`config.mk`:
```
export PLATFORM = asap7
export DESIGN_NAME = ng_subseq_gen
export DESIGN_NICKNAME = d
export VERILOG_FILES = /design/src/rtl/ng_subseq_gen.sv
export SDC_FILE = /design/constraint.sdc
export NUM_CORES = 1
export LEC_CHECK = 0
export BUFFER_PORTS_ARGS = -buffer_cell BUFx2_ASAP7_75t_R
export CAP_MARGIN = 20
export CORE_MARGIN = 2.5
export CORE_UTILIZATION = 53
export CORNER = BC
export DETAILED_ROUTE_END_ITERATION = 8
export GPL_ROUTABILITY_DRIVEN = 0
export PLACE_DENSITY = 0.84
export SYNTH_ARGS = -nofsm -noshare
export SYNTH_HDL_FRONTEND = slang
export SYNTH_SLANG_ARGS = --single-unit
```
`constraint.sdc`:
```
# times in ps, capacitances in fF
create_clock -name CLK2 -period 245 [get_ports CLK2]
set_input_delay 0 -clock CLK2 [delete_from_list [all_inputs] [get_ports CLK2]]
set_output_delay 0 -clock CLK2 [all_outputs]
set_load 5 [all_outputs]
```
`src/rtl/ng_subseq_gen.sv`:
```
`default_nettype none
// ============================================================================
//  Module   : ng_subseq_gen
//  Brief    : Sub-sequence generator. Runs the 12-pulse instruction-cycle
//             timer, holds the sequence (SQ) and stage (ST) registers,
//             inserts at most one counter-increment cycle between instruction
//             cycles, and encodes the 8-bit SUBSEQ word
//             {SB_02, SB_01, SQ[3:0], STB_1, STB_0}.
//  Revision : 1.0 - initial release
// ============================================================================
module ng_subseq_gen (
    input  logic       CLK2,
    input  logic       NPURST,
    input  logic       RUN,
    input  logic       NEWSQ,
    input  logic [3:0] SQ_IN,
    input  logic       STG_ADV,
    input  logic [1:0] STG_NXT,
    input  logic       CNT_REQ,
    input  logic       CNT_DIR,
    output logic       CNT_ACK,
    output logic [7:0] SUBSEQ,
    output logic [3:0] TPULSE,
    output logic       EOC,
    output logic       SEQ_VALID
);

    // Cycle-type encodings held in the SB register
    localparam logic [1:0] c_SB_INSTR = 2'b00;
    localparam logic [1:0] c_SB_PLUS  = 2'b01;
    localparam logic [1:0] c_SB_MINUS = 2'b10;

    // Last time pulse of the cycle (T12)
    localparam logic [3:0] c_TP_LAST  = 4'd11;

    // Counter cycles present no sequence to the decoder
    localparam logic [5:0] c_NO_SEQ   = 6'b111111;

    // Legal-sequence masks, one bit per SQ value, selected by stage
    localparam logic [15:0] c_ST0_MASK = 16'hFE0F; // SQ 0-3, 11-17 (octal)
    localparam logic [15:0] c_ST1_MASK = 16'h0607; // SQ 0, 1, 2, 11, 12
    localparam logic [15:0] c_ST2_MASK = 16'h0C09; // SQ 0, 3, 12, 13
    localparam logic [15:0] c_ST3_MASK = 16'h0000; // no legal sequences

    logic [3:0]  r_tp;
    logic [3:0]  r_sq;
    logic [1:0]  r_st;
    logic [1:0]  r_sb;
    logic        r_cnt_ack;

    logic        w_eoc;
    logic        w_counter_cycle;
    logic [15:0] w_stage_mask;

    assign w_eoc           = RUN & (r_tp == c_TP_LAST);
    assign w_counter_cycle = (r_sb != c_SB_INSTR);

    // Timer, sequence/stage update and counter-cycle arbitration
    always_ff @(posedge CLK2 or negedge NPURST) begin
        if (!NPURST) begin
            r_tp      <= 4'd0;
            r_sq      <= 4'd0;
            r_st      <= 2'd0;
            r_sb      <= c_SB_INSTR;
            r_cnt_ack <= 1'b0;
        end else begin
            // The grant pulse lasts one clock even while the timer is frozen
            r_cnt_ack <= 1'b0;
            if (RUN) begin
                r_tp <= (r_tp == c_TP_LAST) ? 4'd0 : r_tp + 4'd1;
                if (w_eoc) begin
                    // Sequence update applies even when a counter cycle is
                    // inserted; it surfaces once the counter cycle is over
                    if (NEWSQ) begin
                        r_sq <= SQ_IN;
                        r_st <= 2'd0;
                    end else if (STG_ADV) begin
                        r_st <= STG_NXT;
                    end
                    // Only an instruction cycle may be followed by a counter
                    // cycle, so instructions can never starve
                    if (!w_counter_cycle && CNT_REQ) begin
                        r_sb      <= CNT_DIR ? c_SB_MINUS : c_SB_PLUS;
                        r_cnt_ack <= 1'b1;
                    end else begin
                        r_sb      <= c_SB_INSTR;
                    end
                end
            end
        end
    end

    // Select the legal-SQ mask for the stored stage
    always_comb begin
        w_stage_mask = c_ST3_MASK;
        case (r_st)
            2'd0:    w_stage_mask = c_ST0_MASK;
            2'd1:    w_stage_mask = c_ST1_MASK;
            2'd2:    w_stage_mask = c_ST2_MASK;
            default: w_stage_mask = c_ST3_MASK;
        endcase
    end

    assign SEQ_VALID = w_stage_mask[r_sq];
    assign SUBSEQ    = {r_sb, (w_counter_cycle ? c_NO_SEQ : {r_sq, r_st})};
    assign TPULSE    = r_tp;
    assign EOC       = w_eoc;
    assign CNT_ACK   = r_cnt_ack;

endmodule
`default_nettype wire

```
`asap7_excerpts/config.mk`:
```
# Some lines of asap7/config.mk
# A value set with ?= is a default, which the design's own settings replace.
export DONT_USE_CELLS          = *x1p*_ASAP7* *xp*_ASAP7*
export DONT_USE_CELLS          += SDF* ICG*
export IO_PLACER_H             ?= M4
export IO_PLACER_V             ?= M5
export MIN_ROUTING_LAYER       ?= M2
export MIN_CLK_ROUTING_LAYER   ?= M4
export MAX_ROUTING_LAYER       ?= M7
```
`asap7_excerpts/tech.lef`:
```
# Some lines of asap7/lef/asap7_tech_1x_201209.lef
LAYER M2
  TYPE ROUTING ;
  DIRECTION HORIZONTAL ;
  WIDTH 0.018 ;
  PITCH 0.045 0.036 ;
END M2
LAYER M3
  TYPE ROUTING ;
  DIRECTION VERTICAL ;
  PITCH 0.036 ;
  WIDTH 0.018 ;
END M3
LAYER M4
  TYPE ROUTING ;
  DIRECTION HORIZONTAL ;
  PITCH 0.048 ;
  WIDTH 0.024 ;
END M4
LAYER M5
  TYPE ROUTING ;
  DIRECTION VERTICAL ;
  PITCH 0.048 ;
  WIDTH 0.024 ;
END M5
LAYER M6
  TYPE ROUTING ;
  DIRECTION HORIZONTAL ;
  PITCH 0.064 ;
  WIDTH 0.032 ;
END M6
LAYER M7
  TYPE ROUTING ;
  DIRECTION VERTICAL ;
  PITCH 0.064 ;
  WIDTH 0.032 ;
  TYPE ROUTING ;
  DIRECTION VERTICAL ;
END M7
# Some lines of asap7/lef/asap7sc7p5t_28_R_1x_220121a.lef
SITE asap7sc7p5t
  CLASS CORE ;
  SIZE 0.054 BY 0.270 ;
END asap7sc7p5t
```
`asap7_excerpts/setRC.tcl`:
```
# Some lines of asap7/setRC.tcl
# Resistance in kohm and capacitance in fF, per um of wire. Final timing uses extracted values instead.
set_layer_rc -layer M2 -resistance 4.62311E-02 -capacitance 1.84542E-01
set_layer_rc -layer M3 -resistance 3.63251E-02 -capacitance 1.53955E-01
set_layer_rc -layer M4 -resistance 2.03083E-02 -capacitance 1.89434E-01
set_layer_rc -layer M5 -resistance 1.93005E-02 -capacitance 1.71593E-01
set_layer_rc -layer M6 -resistance 1.18619E-02 -capacitance 1.76146E-01
set_layer_rc -layer M7 -resistance 1.25311E-02 -capacitance 1.47030E-01
set_wire_rc -signal -resistance 3.23151E-02 -capacitance 1.73323E-01
set_wire_rc -clock -resistance 5.13971E-02 -capacitance 1.44549E-01
```
`asap7_excerpts/cells.lib`:
```
/* Excerpt of the cell library that the flow read, with its values unchanged. It holds, for a
   selection of cell families, the type with the most total area after synthesis (run 1). It also
   covers part of the worst setup path after layout (run 1). Delay tables are given for some arcs of
   that path. Further tables are examples, with their first few index points only. Units and nominal
   conditions, the same in each file, are given once. Other cells, attributes and tables are
   omitted. */
/* asap7/lib/NLDM/asap7sc7p5t_AO_RVT_FF_nldm_211120.lib.gz */
library (asap7sc7p5t_AO_RVT_FF_nldm_211120) {
  delay_model : table_lookup;
  capacitive_load_unit (1,ff);
  leakage_power_unit : "1pW";
  time_unit : "1ps";
  voltage_unit : "1V";
  input_threshold_pct_fall : 50;
  input_threshold_pct_rise : 50;
  nom_temperature : 0;
  nom_voltage : 0.77;
  output_threshold_pct_fall : 50;
  output_threshold_pct_rise : 50;
  slew_lower_threshold_pct_fall : 10;
  slew_lower_threshold_pct_rise : 10;
  slew_upper_threshold_pct_fall : 90;
  slew_upper_threshold_pct_rise : 90;
  operating_conditions (PVT_0P77V_0C) {
    process : 1;
    temperature : 0;
    voltage : 0.77;
  }
  lu_table_template (delay_template_7x7_x1) {
    variable_1 : input_net_transition;
    variable_2 : total_output_net_capacitance;
  }
  power_lut_template (power_template_7x7_x1) {
    variable_1 : input_transition_time;
    variable_2 : total_output_net_capacitance;
  }
  cell (AO21x1_ASAP7_75t_R) {
    area : 0.08748;
    leakage_power () {
      value : 82.0151;
    }
    pin (Y) {
      direction : output;
      function : "(A1 * A2) + (B)";
      timing () {
        related_pin : "A2";
        timing_sense : positive_unate;
        timing_type : combinational;
        cell_fall (delay_template_7x7_x1) {
          index_1 ("5, 10, 20, 40, 80, 160, 320");
          index_2 ("0.72, 1.44, 2.88, 5.76, 11.52, 23.04, 46.08");
          values ( \
            "13.5205, 15.6911, 19.4653, 26.3651, 39.7711, 66.3741, 119.53", \
            "14.8948, 17.0571, 20.8193, 27.7271, 41.1169, 67.7302, 120.902", \
            "17.4909, 19.6835, 23.4778, 30.3877, 43.7983, 70.4115, 123.585", \
            "21.1703, 23.4258, 27.2584, 34.3194, 47.8001, 74.4034, 127.569", \
            "26.5069, 28.8672, 32.8303, 39.9146, 53.4545, 80.2446, 133.423", \
            "34.1768, 36.7735, 40.9373, 48.097, 61.5962, 88.3598, 141.811", \
            "45.7735, 48.6897, 53.2838, 60.7222, 74.4077, 100.927, 154.238" \
          );
        }
      }
      internal_power () {
        related_pin : "B";
        when : "(!A1 * !A2)";
        rise_power (power_template_7x7_x1) {
          index_1 ("5, 10");
          index_2 ("0.72, 1.44, 2.88");
          values ( \
            "0.124563, 0.130423, 0.135505", \
            "0.118582, 0.123404, 0.128664" \
          );
        }
      }
    }
    pin (A1) {
      direction : input;
      capacitance : 0.620008;
    }
    pin (A2) {
      direction : input;
      capacitance : 0.634173;
    }
    pin (B) {
      direction : input;
      capacitance : 0.634463;
    }
  }
}
/* asap7/lib/NLDM/asap7sc7p5t_INVBUF_RVT_FF_nldm_220122.lib.gz */
library (asap7sc7p5t_INVBUF_RVT_FF_nldm_211120) {
  lu_table_template (delay_template_7x7_x1) {
    variable_1 : input_net_transition;
    variable_2 : total_output_net_capacitance;
  }
  cell (BUFx2_ASAP7_75t_R) {
    area : 0.0729;
    pin (Y) {
      direction : output;
      function : "A";
      timing () {
        related_pin : "A";
        timing_sense : positive_unate;
        timing_type : combinational;
        cell_fall (delay_template_7x7_x1) {
          index_1 ("5, 10, 20, 40, 80, 160, 320");
          index_2 ("1.44, 2.88, 5.76, 11.52, 23.04, 46.08, 92.16");
          values ( \
            "13.3951, 15.6055, 19.421, 26.363, 39.8217, 66.6058, 120.096", \
            "15.033, 17.2451, 21.0313, 27.9712, 41.4448, 68.2199, 121.71", \
            "18.1586, 20.3794, 24.1683, 31.066, 44.5322, 71.325, 124.821", \
            "22.9131, 25.2633, 29.1814, 36.1697, 49.6531, 76.4239, 129.922", \
            "29.5341, 32.0679, 36.0939, 43.2757, 56.7233, 83.4518, 136.725", \
            "38.7051, 41.5085, 45.8997, 53.2235, 66.7106, 93.3994, 146.873", \
            "51.8613, 55.0698, 59.9474, 67.7138, 81.4166, 108.192, 161.789" \
          );
        }
      }
    }
    pin (A) {
      direction : input;
      capacitance : 0.577042;
    }
  }
  cell (INVx1_ASAP7_75t_R) {
    area : 0.04374;
    leakage_power () {
      value : 32.6162;
    }
    pin (Y) {
      direction : output;
      function : "!A";
    }
    pin (A) {
      direction : input;
      capacitance : 0.683716;
    }
  }
}
/* asap7/lib/NLDM/asap7sc7p5t_SEQ_RVT_FF_nldm_220123.lib */
library (asap7sc7p5t_SEQ_RVT_FF_nldm_220123) {
  lu_table_template (delay_template_7x7) {
    variable_1 : input_net_transition;
    variable_2 : total_output_net_capacitance;
  }
  power_lut_template (passive_power_template_7x1) {
    variable_1 : input_transition_time;
  }
  cell (DFFASRHQNx1_ASAP7_75t_R) {
    area : 0.37908;
    leakage_power () {
      value : 190.671;
    }
    pin (QN) {
      direction : output;
      function : "IQN";
      timing () {
        related_pin : "CLK";
        timing_sense : non_unate;
        timing_type : rising_edge;
        cell_fall (delay_template_7x7) {
          index_1 ("5, 10, 20, 40, 80, 160, 320");
          index_2 ("0.72, 1.44, 2.88, 5.76, 11.52, 23.04, 46.08");
          values ( \
            "36.5224, 40.4407, 46.7566, 56.3899, 71.9257, 99.6584, 153.253", \
            "38.0546, 41.9779, 48.2945, 57.9249, 73.4601, 101.169, 154.744", \
            "40.8568, 44.7739, 51.0991, 60.73, 76.2625, 103.966, 157.508", \
            "45.0069, 48.9207, 55.2367, 64.8754, 80.4174, 108.155, 161.747", \
            "50.5199, 54.4289, 60.7485, 70.3828, 85.9414, 113.695, 167.257", \
            "57.7569, 61.6462, 67.9493, 77.5765, 93.1119, 120.851, 174.49", \
            "66.8251, 70.6945, 76.9778, 86.5942, 102.135, 129.85, 183.41" \
          );
        }
      }
    }
    pin (CLK) {
      direction : input;
      capacitance : 0.503152;
      internal_power () {
        when : "(!D * !RESETN * !SETN * !QN)";
        rise_power (passive_power_template_7x1) {
          index_1 ("5, 10");
          values ( \
            "0.3345, 0.32966" \
          );
        }
      }
    }
    pin (D) {
      direction : input;
      capacitance : 0.623429;
    }
    pin (RESETN) {
      direction : input;
      capacitance : 0.802909;
    }
    pin (SETN) {
      direction : input;
      capacitance : 1.16446;
    }
    ff (IQN,IQNN) {
      clear : "!SETN";
      clocked_on : "CLK";
      next_state : "!D";
      preset : "!RESETN";
    }
  }
}
```
# Cells and area after synthesis (run 1), for the excerpt's cell types
[synth_cell_usage] cell="DFFASRHQNx1" count=13 total_area_um2=4.928
[synth_cell_usage] cell="AO21x1" count=9 total_area_um2=0.787
[synth_cell_usage] cell="INVx1" count=14 total_area_um2=0.612
[synth_cell_usage] cell="BUFx2" count=1 total_area_um2=0.073
[synth_cell_usage] cell="types not in the excerpt (17)" count=37 total_area_um2=4.024
[synth_cell_usage] cell="total" count=74 total_area_um2=10.425

# Slew, load and delay along the final worst setup path (run 1)
# Extracted parasitics: loads include the wires, and delays are computed at the effective capacitance, not at the whole load.
[layout_path_start] path_kind="register to output" launch_clk_at_ps=31.2
[layout_arcs] cell="DFFASRHQNx1" pins="CLK to QN" edges="rise to fall" wire_delay_in_ps=0.0 in_slew_ps=19.4 fanout=5 load_cap_fF=4.91 cell_delay_ps=57.4
[layout_arcs] cell="AO21x1" pins="A2 to Y" edges="fall to fall" wire_delay_in_ps=0.5 in_slew_ps=38.8 fanout=1 load_cap_fF=0.95 cell_delay_ps=21.6
[layout_arcs] cell="OA211x2" pins="B to Y" edges="fall to fall" wire_delay_in_ps=0.2 in_slew_ps=9.0 fanout=1 load_cap_fF=0.96 cell_delay_ps=25.8
[layout_arcs] cell="OR3x1" pins="A to Y" edges="fall to fall" wire_delay_in_ps=0.1 in_slew_ps=10.0 fanout=1 load_cap_fF=0.69 cell_delay_ps=19.1
[layout_arcs] cell="AO21x1" pins="A2 to Y" edges="fall to fall" wire_delay_in_ps=0.1 in_slew_ps=8.2 fanout=1 load_cap_fF=0.60 cell_delay_ps=14.0
[layout_arcs] cell="BUFx2" pins="A to Y" edges="fall to fall" wire_delay_in_ps=0.0 in_slew_ps=7.2 fanout=1 load_cap_fF=5.25 cell_delay_ps=19.1
[layout_capture] arrival_time_ps=189.8 t_required_ps=245.0 setup_slack_ps=55.2

==> insert_results.sql, run 1 <==
INSERT INTO impl_metrics (metric_group, metric, value, unit) VALUES
('power', 'p_per_area', '33730', 'nW/um^2'),
('timing', 'max_freq', '5269', 'MHz'),
('global_route', 'groute.usage.overall', '4.063', '%'),
('logic_synthesis', 'yosysUniqueCellTypes', '21', ''),
('setup_path', 'crit_buf_inv', '1', ''),
('route', 'wirelength', '290', 'um'),
('power', 'power.static_leakage', '7.683', 'nW'),
('layout', 'sequential_cell_area', '4.928', 'sq um'),
('logic_synthesis', 'synth.top_cells.by_count', '14 x INVx1_ASAP7_75t_R, 13 x DFFASRHQNx1_ASAP7_75t_R, 9 x AO21x1_ASAP7_75t_R, 6 x AND3x1_ASAP7_75t_R, 6 x NAND2x1_ASAP7_75t_R', ''),
('setup_path', 'path_cells', 'AO21x1 > OA211x2 > OR3x1 > AO21x1 > BUFx2', ''),
('floorplanning', 'design.core.area', '17.71', 'sq um'),
('setup_path', 'worst_path_dominant_cell_family', 'compound AO/OA/AOI/OAI gates', ''),
('logic_synthesis', 'synth_top_cells_by_area', 'DFFASRHQNx1_ASAP7_75t_R 47%, AO21x1_ASAP7_75t_R 7.6%, INVx1_ASAP7_75t_R 5.9%', ''),
('global_route', 'grt_pass1_wl', '445', 'um'),
('route', 'drtAntennaViolNets', '0', ''),
('floorplanning', 'die_area', '89.02', 'sq um'),
('floorplanning', 'rows', '15', ''),
('setup_path', 'worstPathArrival', '190', 'ps'),
('timing', 'slew_headroom', '86.33', '%'),
('timing', 'hold_ws', '1.394', 'ps'),
('timing', 'min_period_over_period', '77.47', '%'),
('clocking', 'cts_inserted_buffers', '3', ''),
('global_route', 'maximum_number_of_pins_on_one_net_before_global_route_repair', '14', ''),
('min_path', 'timing.hold.worst.class', 'in -> reg', ''),
('route', 'drt_first_iter_violations', '12', ''),
('setup_path', 'timing.setup.critical_path_class', 'reg -> out', ''),
('route', 'tritonroute_pass_1_iters', '3', ''),
('timing', 'report.final.setup_viol', '0', ''),
('route', 'drcViolationCount', '0', ''),
('setup_path', 'required', '245', 'ps'),
('logic_synthesis', 'syn-instance-count', '74', ''),
('logic_synthesis', 'postSynthRegisterBits', '13', ''),
('clocking', 'clockBufferDepth', '2', ''),
('setup_path', 'critical_path.endpoint_type', 'output pin', ''),
('logic_synthesis', 'post_synth_instance_area', '10.43', 'sq um'),
('setup_path', 'crit_path_slowest_cell', 'DFFASRHQNx1_ASAP7_75t_R', ''),
('clocking', 'root_buffer', 'BUFx2_ASAP7_75t_R', ''),
('logic_synthesis', 'yosys.cell_count.top_type', 'INVx1_ASAP7_75t_R', ''),
('status', 'outcome', 'finished clean', ''),
('setup_path', 'worst_setup_path_start_kind', 'register', ''),
('setup_path', 'max_fo_critical_path', '5', ''),
('layout', 'insertedDiodeCount', '0', ''),
('timing', 'setup-tns-final', '0', 'ps'),
('timing', 'tightestPinTransition', '43.76', 'ps'),
('timing', 'grt_setup_unrepaired', 'false', ''),
('power', 'vdd.ir_drop.worst', '10.18', 'mV'),
('clocking', 'clock_tree.htree_level_count', '1', ''),
('job', 'cap_viol_max_count', '0', ''),
('timing', 'final-max-slew-violation-count', '0', ''),
('clocking', 'cts_tree', 'done', ''),
('route', 'wl_per_cell', '1.696', 'um'),
('timing', 'final_period_minus_worst_setup_slack', '189.8', 'ps'),
('setup_path', 'critical-path-top-cell-by-count', 'AO21x1_ASAP7_75t_R', ''),
('layout', 'syn2layout_area_growth', '50.07', '%'),
('logic_synthesis', 'synth_top_cell_area_share', '47.27', '%'),
('logic_synthesis', 'average_size_of_a_mapped_cell', '0.1409', 'sq um'),
('placed_design', 'io_buffers', '27', ''),
('layout', 'fin_nets', '155', ''),
('layout', 'fill_cells', '80', ''),
('floorplanning', 'pin_count', '28', ''),
('clocking', 'clock_latency', '30', 'ps'),
('clocking', 'worst_setup_hold_path_clk_slew', '19', 'ps'),
('logic_synthesis', 'synth-warning-count', '1', ''),
('route', 'total_vias_in_the_final_route', '915', ''),
('global_route', 'grt_overflow', '0', ''),
('timing', 'fin_skew', '0.8610', 'ps'),
('timing', 'final_hold_viol_count', '0', ''),
('floorplanning', 'floorplan.die.height', '9.435', 'um'),
('floorplanning', 'die_width', '9.435', 'um'),
('logic_synthesis', 'asyncSetResetFlopFracSynth', '100.0', '%'),
('route', 'via_per_inst', '5.351', '');
## worst paths after layout
path                                              end  cells past startpoint  slack [ps]             startpoint
worst max-delay path                        SEQ_VALID                      5          55    r_sq[1]$_DFFE_PN0P_
worst min-delay path              r_st[0]$_DFFE_PN0P_                      4           1                STG_ADV
worst max register to register    r_st[1]$_DFFE_PN0P_                      5          65  TPULSE[0]$_DFFE_PN0P_
worst min register to register    r_sb[1]$_DFFE_PN0P_                      2          50    r_sb[1]$_DFFE_PN0P_
max in group asynchronous       TPULSE[0]$_DFFE_PN0P_                      4         229                 NPURST
min in group asynchronous         r_st[1]$_DFFE_PN0P_                      4           5                 NPURST
## area by class of cell
| class | count | share of cell area [%] |
|---|---|---|
| Multi-Input combinational cell | 41 | 27.49 |
| Clock buffer | 4 | 1.864 |
| Inverter | 17 | 5.219 |
| Tie cell | 13 | 3.635 |
| Sequential cell | 13 | 31.50 |
| Timing Repair Buffer | 53 | 24.70 |
| Tap cell | 30 | 5.592 |
## layout by cell type (no fill, tap or decap)
cell type,netlist,layout
AND2x2_ASAP7_75t_R,4,4
AND3x1_ASAP7_75t_R,6,6
AND4x1_ASAP7_75t_R,1,1
AND5x2_ASAP7_75t_R,1,1
AO21x1_ASAP7_75t_R,9,9
AO22x2_ASAP7_75t_R,2,2
AO32x1_ASAP7_75t_R,2,2
AOI21x1_ASAP7_75t_R,4,4
BUFx2_ASAP7_75t_R,1,57
DFFASRHQNx1_ASAP7_75t_R,13,13
INVx1_ASAP7_75t_R,14,14
INVx2_ASAP7_75t_R,2,2
INVx4_ASAP7_75t_R,1,1
NAND2x1_ASAP7_75t_R,6,6
OA211x2_ASAP7_75t_R,2,2
OAI21x1_ASAP7_75t_R,1,1
OR3x1_ASAP7_75t_R,1,1
OR3x4_ASAP7_75t_R,1,1
TIEHIx1_ASAP7_75t_R,1,13
XNOR2x2_ASAP7_75t_R,1,1
## layer usage
metal	wire length, um	global-route usage [%]	vias to the layer above
M1	-	-	363
M2	82	6.828	454
M3	141	8.201	73
M4	39	2.557	23
M5	27	2.307	2
M6	0	0	0
M7	0	0	-
## report_power, final
part	internal (mW)	leakage [nW]	total (mW)	switching, mW
Sequential	0.121	1.48	0.166	0.0455
Combinational	0.144	6.03	0.312	0.168
Clock	0.0217	0.174	0.0495	0.0278
Total	0.287	7.68	0.528	0.241
## cell families (layout without fill, tap and decap cells)
family / Yosys count / after routing / synth area share, %
AO/OA/AOI/OAI: 20 / 20 / 20.42
AND/OR/NAND/NOR: 20 / 20 / 19.30
flip-flops: 13 / 13 / 47.27
buffers and inverters: 19 / 74 / 11.05
XOR/XNOR: 1 / 1 / 1.538
other: 1 / 13 / 0.4196
## state kept, by name (all words and copies together) (netlist names)
name,flops
TPULSE,4
r_sq,4
r_sb,2
r_st,2
CNT_ACK,1
## worst min-delay path: stages
cell	delay [ps]
BUFx2_ASAP7_75t_R	12
OAI21x1_ASAP7_75t_R	8
AO22x2_ASAP7_75t_R	15
BUFx2_ASAP7_75t_R	12
## timing repair
| action | 4_1_cts | 5_1_grt |
|---|---|---|
| resized for setup | 0 | 0 |
| hold buffers | 26 | 0 |
| endpoints found under the hold margin | 24 | 0 |
## stage by stage
step	std cells	total power, mW	worst slack, ps	cell area (sq um)	utilization [%]
2_1_floorplan	86	0.3803	77.10	10.95	-
3_3_place_gp	141	0.4483	85.29	13.46	75.97
3_5_place_dp	141	0.4524	82.08	13.46	75.97
4_1_cts	171	0.5245	58.47	15.64	88.31
5_1_grt	171	0.5451	51.29	15.64	88.31
6_report	171	0.5278	55.20	15.64	88.31
(Power assumes the default switching activity.)
==> run 2, diff against run 1 <==
--- a/config.mk
+++ b/config.mk
@@ -5,14 +5,15 @@
 export SDC_FILE = /design/constraint.sdc
 export NUM_CORES = 1
 export LEC_CHECK = 0
+export ABC_AREA = 1
 export BUFFER_PORTS_ARGS = -buffer_cell BUFx2_ASAP7_75t_R
 export CAP_MARGIN = 20
 export CORE_MARGIN = 2.5
-export CORE_UTILIZATION = 53
+export CORE_UTILIZATION = 52
 export CORNER = BC
 export DETAILED_ROUTE_END_ITERATION = 8
 export GPL_ROUTABILITY_DRIVEN = 0
-export PLACE_DENSITY = 0.84
+export PLACE_DENSITY = 0.8
 export SYNTH_ARGS = -nofsm -noshare
 export SYNTH_HDL_FRONTEND = slang
 export SYNTH_SLANG_ARGS = --single-unit
==> constraint.sdc (replaced) <==
# times in ps, capacitances in fF
create_clock -name CLK2 -period 193 [get_ports CLK2]
set_input_delay 0 -clock CLK2 [delete_from_list [all_inputs] [get_ports CLK2]]
set_output_delay 0 -clock CLK2 [all_outputs]
set_load 5 [all_outputs]
==> insert_results.sql, run 2 <==
INSERT INTO impl_metrics (metric_group, metric, value, unit) VALUES
('logic_synthesis', 'syn-instance-count', '90', ''),
('setup_path', 'r2r_worst_path_depth', '7', ''),
('logic_synthesis', 'average_size_of_a_mapped_cell', '0.1390', 'sq um'),
('route', 'drtAntennaViolNets', '0', ''),
('logic_synthesis', 'synth.top_cells.by_count', '17 x INVx1_ASAP7_75t_R, 13 x DFFASRHQNx1_ASAP7_75t_R, 11 x NAND2x1_ASAP7_75t_R, 11 x OAI21x1_ASAP7_75t_R, 8 x NAND2x2_ASAP7_75t_R', ''),
('setup_path', 'worst_setup_path_start_kind', 'register', ''),
('clocking', 'clock_tree.htree_level_count', '1', ''),
('setup_path', 'critical_path.reg2reg.endpoint', 'r_sb[0]$_DFFE_PN0P_', ''),
('route', 'drcViolationCount', '0', ''),
('clocking', 'worst_setup_hold_path_clk_slew', '16', 'ps'),
('layout', 'fill_cells', '114', ''),
('min_path', 'min-delay-start', 'CNT_REQ', ''),
('logic_synthesis', 'synth_top_cells_by_area', 'DFFASRHQNx1_ASAP7_75t_R 39%, OAI21x1_ASAP7_75t_R 10%, NAND2x2_ASAP7_75t_R 9.3%', ''),
('layout', 'insertedDiodeCount', '0', ''),
('layout', 'postLayoutCoreUtil', '79.15', '%'),
('global_route', 'groute.usage.overall', '3.791', '%'),
('logic_synthesis', 'seq_area_frac_synth', '39.39', '%'),
('setup_path', 'path_cells', 'NOR2x2 > NAND2x2 > NOR2x2 > BUFx2', ''),
('route', 'total_vias_in_the_final_route', '956', ''),
('setup_path', 'worstPathArrival', '178', 'ps'),
('clocking', 'cts_tree', 'done', ''),
('timing', 'report.final.setup_viol', '0', ''),
('floorplanning', 'rows', '17', ''),
('floorplanning', 'die_area', '98.09', 'sq um'),
('timing', 'tightestPinTransition', '56.74', 'ps'),
('clocking', 'cts_inserted_buffers', '3', ''),
('layout', 'fin_area', '17.66', 'sq um'),
('clocking', 'root_buffer', 'BUFx2_ASAP7_75t_R', ''),
('timing', 'final_period_minus_worst_setup_slack', '178.4', 'ps'),
('global_route', 'grt_overflow', '0', ''),
('placed_design', 'dpl.hpwl', '222.8', 'um'),
('job', 'cap_viol_max_count', '0', ''),
('logic_synthesis', 'yosys.cell_count.top_type', 'INVx1_ASAP7_75t_R', ''),
('floorplanning', 'floorplan.die.height', '9.904', 'um'),
('global_route', 'grt_pass1_wl', '467', 'um'),
('logic_synthesis', 'synth-warning-count', '1', ''),
('power', 'p_per_area', '40600', 'nW/um^2'),
('setup_path', 'critical-path-top-cell-by-count', 'NOR2x2_ASAP7_75t_R', ''),
('logic_synthesis', 'synth_ff_type', 'DFFASRHQNx1_ASAP7_75t_R', ''),
('timing', 'slew_headroom', '82.27', '%'),
('logic_synthesis', 'yosysUniqueCellTypes', '21', ''),
('route', 'm4_length', '35', 'um'),
('route', 'wirelength', '286', 'um'),
('setup_path', 'crit_path_slowest_cell', 'DFFASRHQNx1_ASAP7_75t_R', ''),
('timing', 'grt_setup_unrepaired', 'false', ''),
('floorplanning', 'pin_count', '28', ''),
('global_route', 'maximum_number_of_pins_on_one_net_before_global_route_repair', '14', ''),
('setup_path', 'max_fo_critical_path', '9', ''),
('layout', 'syn2layout_area_growth', '41.14', '%'),
('logic_synthesis', 'post_synth_instance_area', '12.51', 'sq um'),
('floorplanning', 'design.core.area', '22.31', 'sq um'),
('route', 'wl_per_cell', '1.538', 'um'),
('route', 'tritonroute_pass_1_iters', '2', ''),
('clocking', 'clock_latency', '31', 'ps'),
('power', 'power.static_leakage', '9.161', 'nW'),
('timing', 'min_period_over_period', '92.43', '%'),
('timing', 'max_freq', '5606', 'MHz'),
('layout', 'fraction_of_layout_cells_with_a_size_suffix_above_1', '46.71', '%'),
('setup_path', 'r2r_slack', '18', 'ps'),
('min_path', 'timing.hold.worst.class', 'in -> reg', ''),
('route', 'm2Wirelength', '88', 'um'),
('setup_path', 'critical_path.max_stage_delay', '54', 'ps'),
('timing', 'setup-tns-final', '0', 'ps'),
('floorplanning', 'initial_utilization', '56.08', '%'),
('logic_synthesis', 'postSynthRegisterBits', '13', ''),
('setup_path', 'required', '193', 'ps'),
('placed_design', 'io_buffers', '27', ''),
('clocking', 'clockBufferDepth', '2', ''),
('setup_path', 'timing.setup.critical_path_class', 'reg -> out', ''),
('global_route', 'first_global_vias', '945', ''),
('timing', 'final.setup.worst_slack', '14.60', 'ps'),
('setup_path', 'critical_path.endpoint_type', 'output pin', ''),
('min_path', 'holdPathStages', '4', ''),
('timing', 'fin_skew', '1.907', 'ps'),
('floorplanning', 'die_width', '9.904', 'um'),
('timing', 'final_hold_viol_count', '0', ''),
('status', 'outcome', 'finished clean', ''),
('clocking', 'clkSinkCount', '13', ''),
('power', 'vdd.ir_drop.worst', '15.12', 'mV'),
('power', 'p_total', '716.9', 'uW'),
('logic_synthesis', 'synth_area_leader_cell', 'DFFASRHQNx1_ASAP7_75t_R', ''),
('clocking', 'cts_resized', '0', ''),
('placed_design', 'setup_slack_after_placement', '28.99', 'ps'),
('route', 'drt_first_iter_violations', '18', ''),
('layout', 'layout_commonest_cell', 'BUFx2_ASAP7_75t_R', ''),
('layout', 'final_cell_mix', '51 x BUFx2_ASAP7_75t_R, 17 x INVx1_ASAP7_75t_R, 13 x DFFASRHQNx1_ASAP7_75t_R, 13 x TIEHIx1_ASAP7_75t_R', ''),
('layout', 'fin_nets', '166', ''),
('setup_path', 'critical_path.reg2reg.startpoint', 'TPULSE[1]$_DFFE_PN0P_', ''),
('placed_design', 'placement.cell_area', '15.91', 'sq um'),
('route', 'm3_length', '144', 'um'),
('route', 'via_per_inst', '5.140', ''),
('min_path', 'hold_end', 'CNT_ACK$_DFF_PN0_', ''),
('logic_synthesis', 'synth_top_cell_area_share', '39.39', '%'),
('timing', 'final-max-slew-violation-count', '0', ''),
('logic_synthesis', 'asyncSetResetFlopFracSynth', '100.0', '%');
## run 2: cell types whose count changed after synthesis, sizes merged, moves of 2 or more
| cell | previous run | this run |
|---|---|---|
| AND3 | 6 | 1 |
| AO21 | 9 | 1 |
| AO22 | 2 | 0 |
| AO32 | 2 | 0 |
| INV | 17 | 20 |
| NAND2 | 6 | 19 |
| NAND3 | 0 | 6 |
| NOR2 | 0 | 6 |
| OA211 | 2 | 0 |
| OAI21 | 1 | 11 |
| OR3 | 2 | 0 |
## run 2: report_power, final
part / total, mW / internal, mW / switching, mW
clock network: 0.0602 / 0.0275 / 0.0327
registers: 0.209 / 0.150 / 0.0593
logic: 0.447 / 0.166 / 0.281
## run 2: through the flow
| stage | instances | hold WS (ps) |
|---|---|---|
| floorplan | 102 | -16.90 |
| global placement | 162 | 4.568 |
| detailed placement | 162 | 4.527 |
| CTS | 186 | 0.1419 |
| global route | 186 | 0.8781 |
| finish | 186 | 0.5335 |
## run 2: how the worst max path moves through the flow
| stage | start | end | slack (ps) | cells past startpoint |
|---|---|---|---|---|
| 3_5_place_dp | TPULSE[1]$_DFFE_PN0P_ | r_sq[0]$_DFFE_PN0P_ | 29 | 6 |
| 6_report | TPULSE[1]$_DFFE_PN0P_ | EOC | 15 | 4 |
| 4_1_cts | TPULSE[1]$_DFFE_PN0P_ | EOC | 14 | 4 |
| 5_1_grt | TPULSE[1]$_DFFE_PN0P_ | EOC | 9 | 4 |
| 2_1_floorplan | TPULSE[2]$_DFFE_PN0P_ | r_sq[0]$_DFFE_PN0P_ | 30 | 7 |
| 3_3_place_gp | TPULSE[1]$_DFFE_PN0P_ | r_st[1]$_DFFE_PN0P_ | 34 | 6 |
## run 2: worst max-delay path, delay by kind of cell, from the launching register on
family                 cells  cell delay [ps]
buffers and inverters      1               30
flip-flops                 1               54
AND/OR/NAND/NOR            3               61
## run 2: area by class of cell
class,count,area [sq um],share of cell area (%)
clock buffer,4,0.2916,1.652
inverter,20,1.035,5.863
multi-input combinational,55,6.415,36.33
sequential,13,4.928,27.91
tap,34,0.9914,5.615
tie,13,0.5686,3.220
timing repair buffer,47,3.426,19.41
## run 2: cell families (layout without fill, tap and decap cells)
kind of cell              after synthesis  count (layout)  share of synthesized area (%)
AOI/OAI and AO/OA                      16              16                          14.57
xor gates and xnor gates                2               2                          2.564
buffers and inverters                  21              71                          8.974
DFF                                    13              13                          39.39
other                                   1              13                         0.3497
and+or+nand+nor                        37              37                          34.15
## run 2: repair_timing
item,CTS,global route
hold buffers,20,0
setup buffers,0,0
hold endpoints to repair,24,0
## run 2: layer usage
layer	track usage [%]	share of wire (%)
M7	0	0
M6	0	0
M3	7.723	50
M5	1.941	5.9
M2	6.403	31
M4	2.534	12
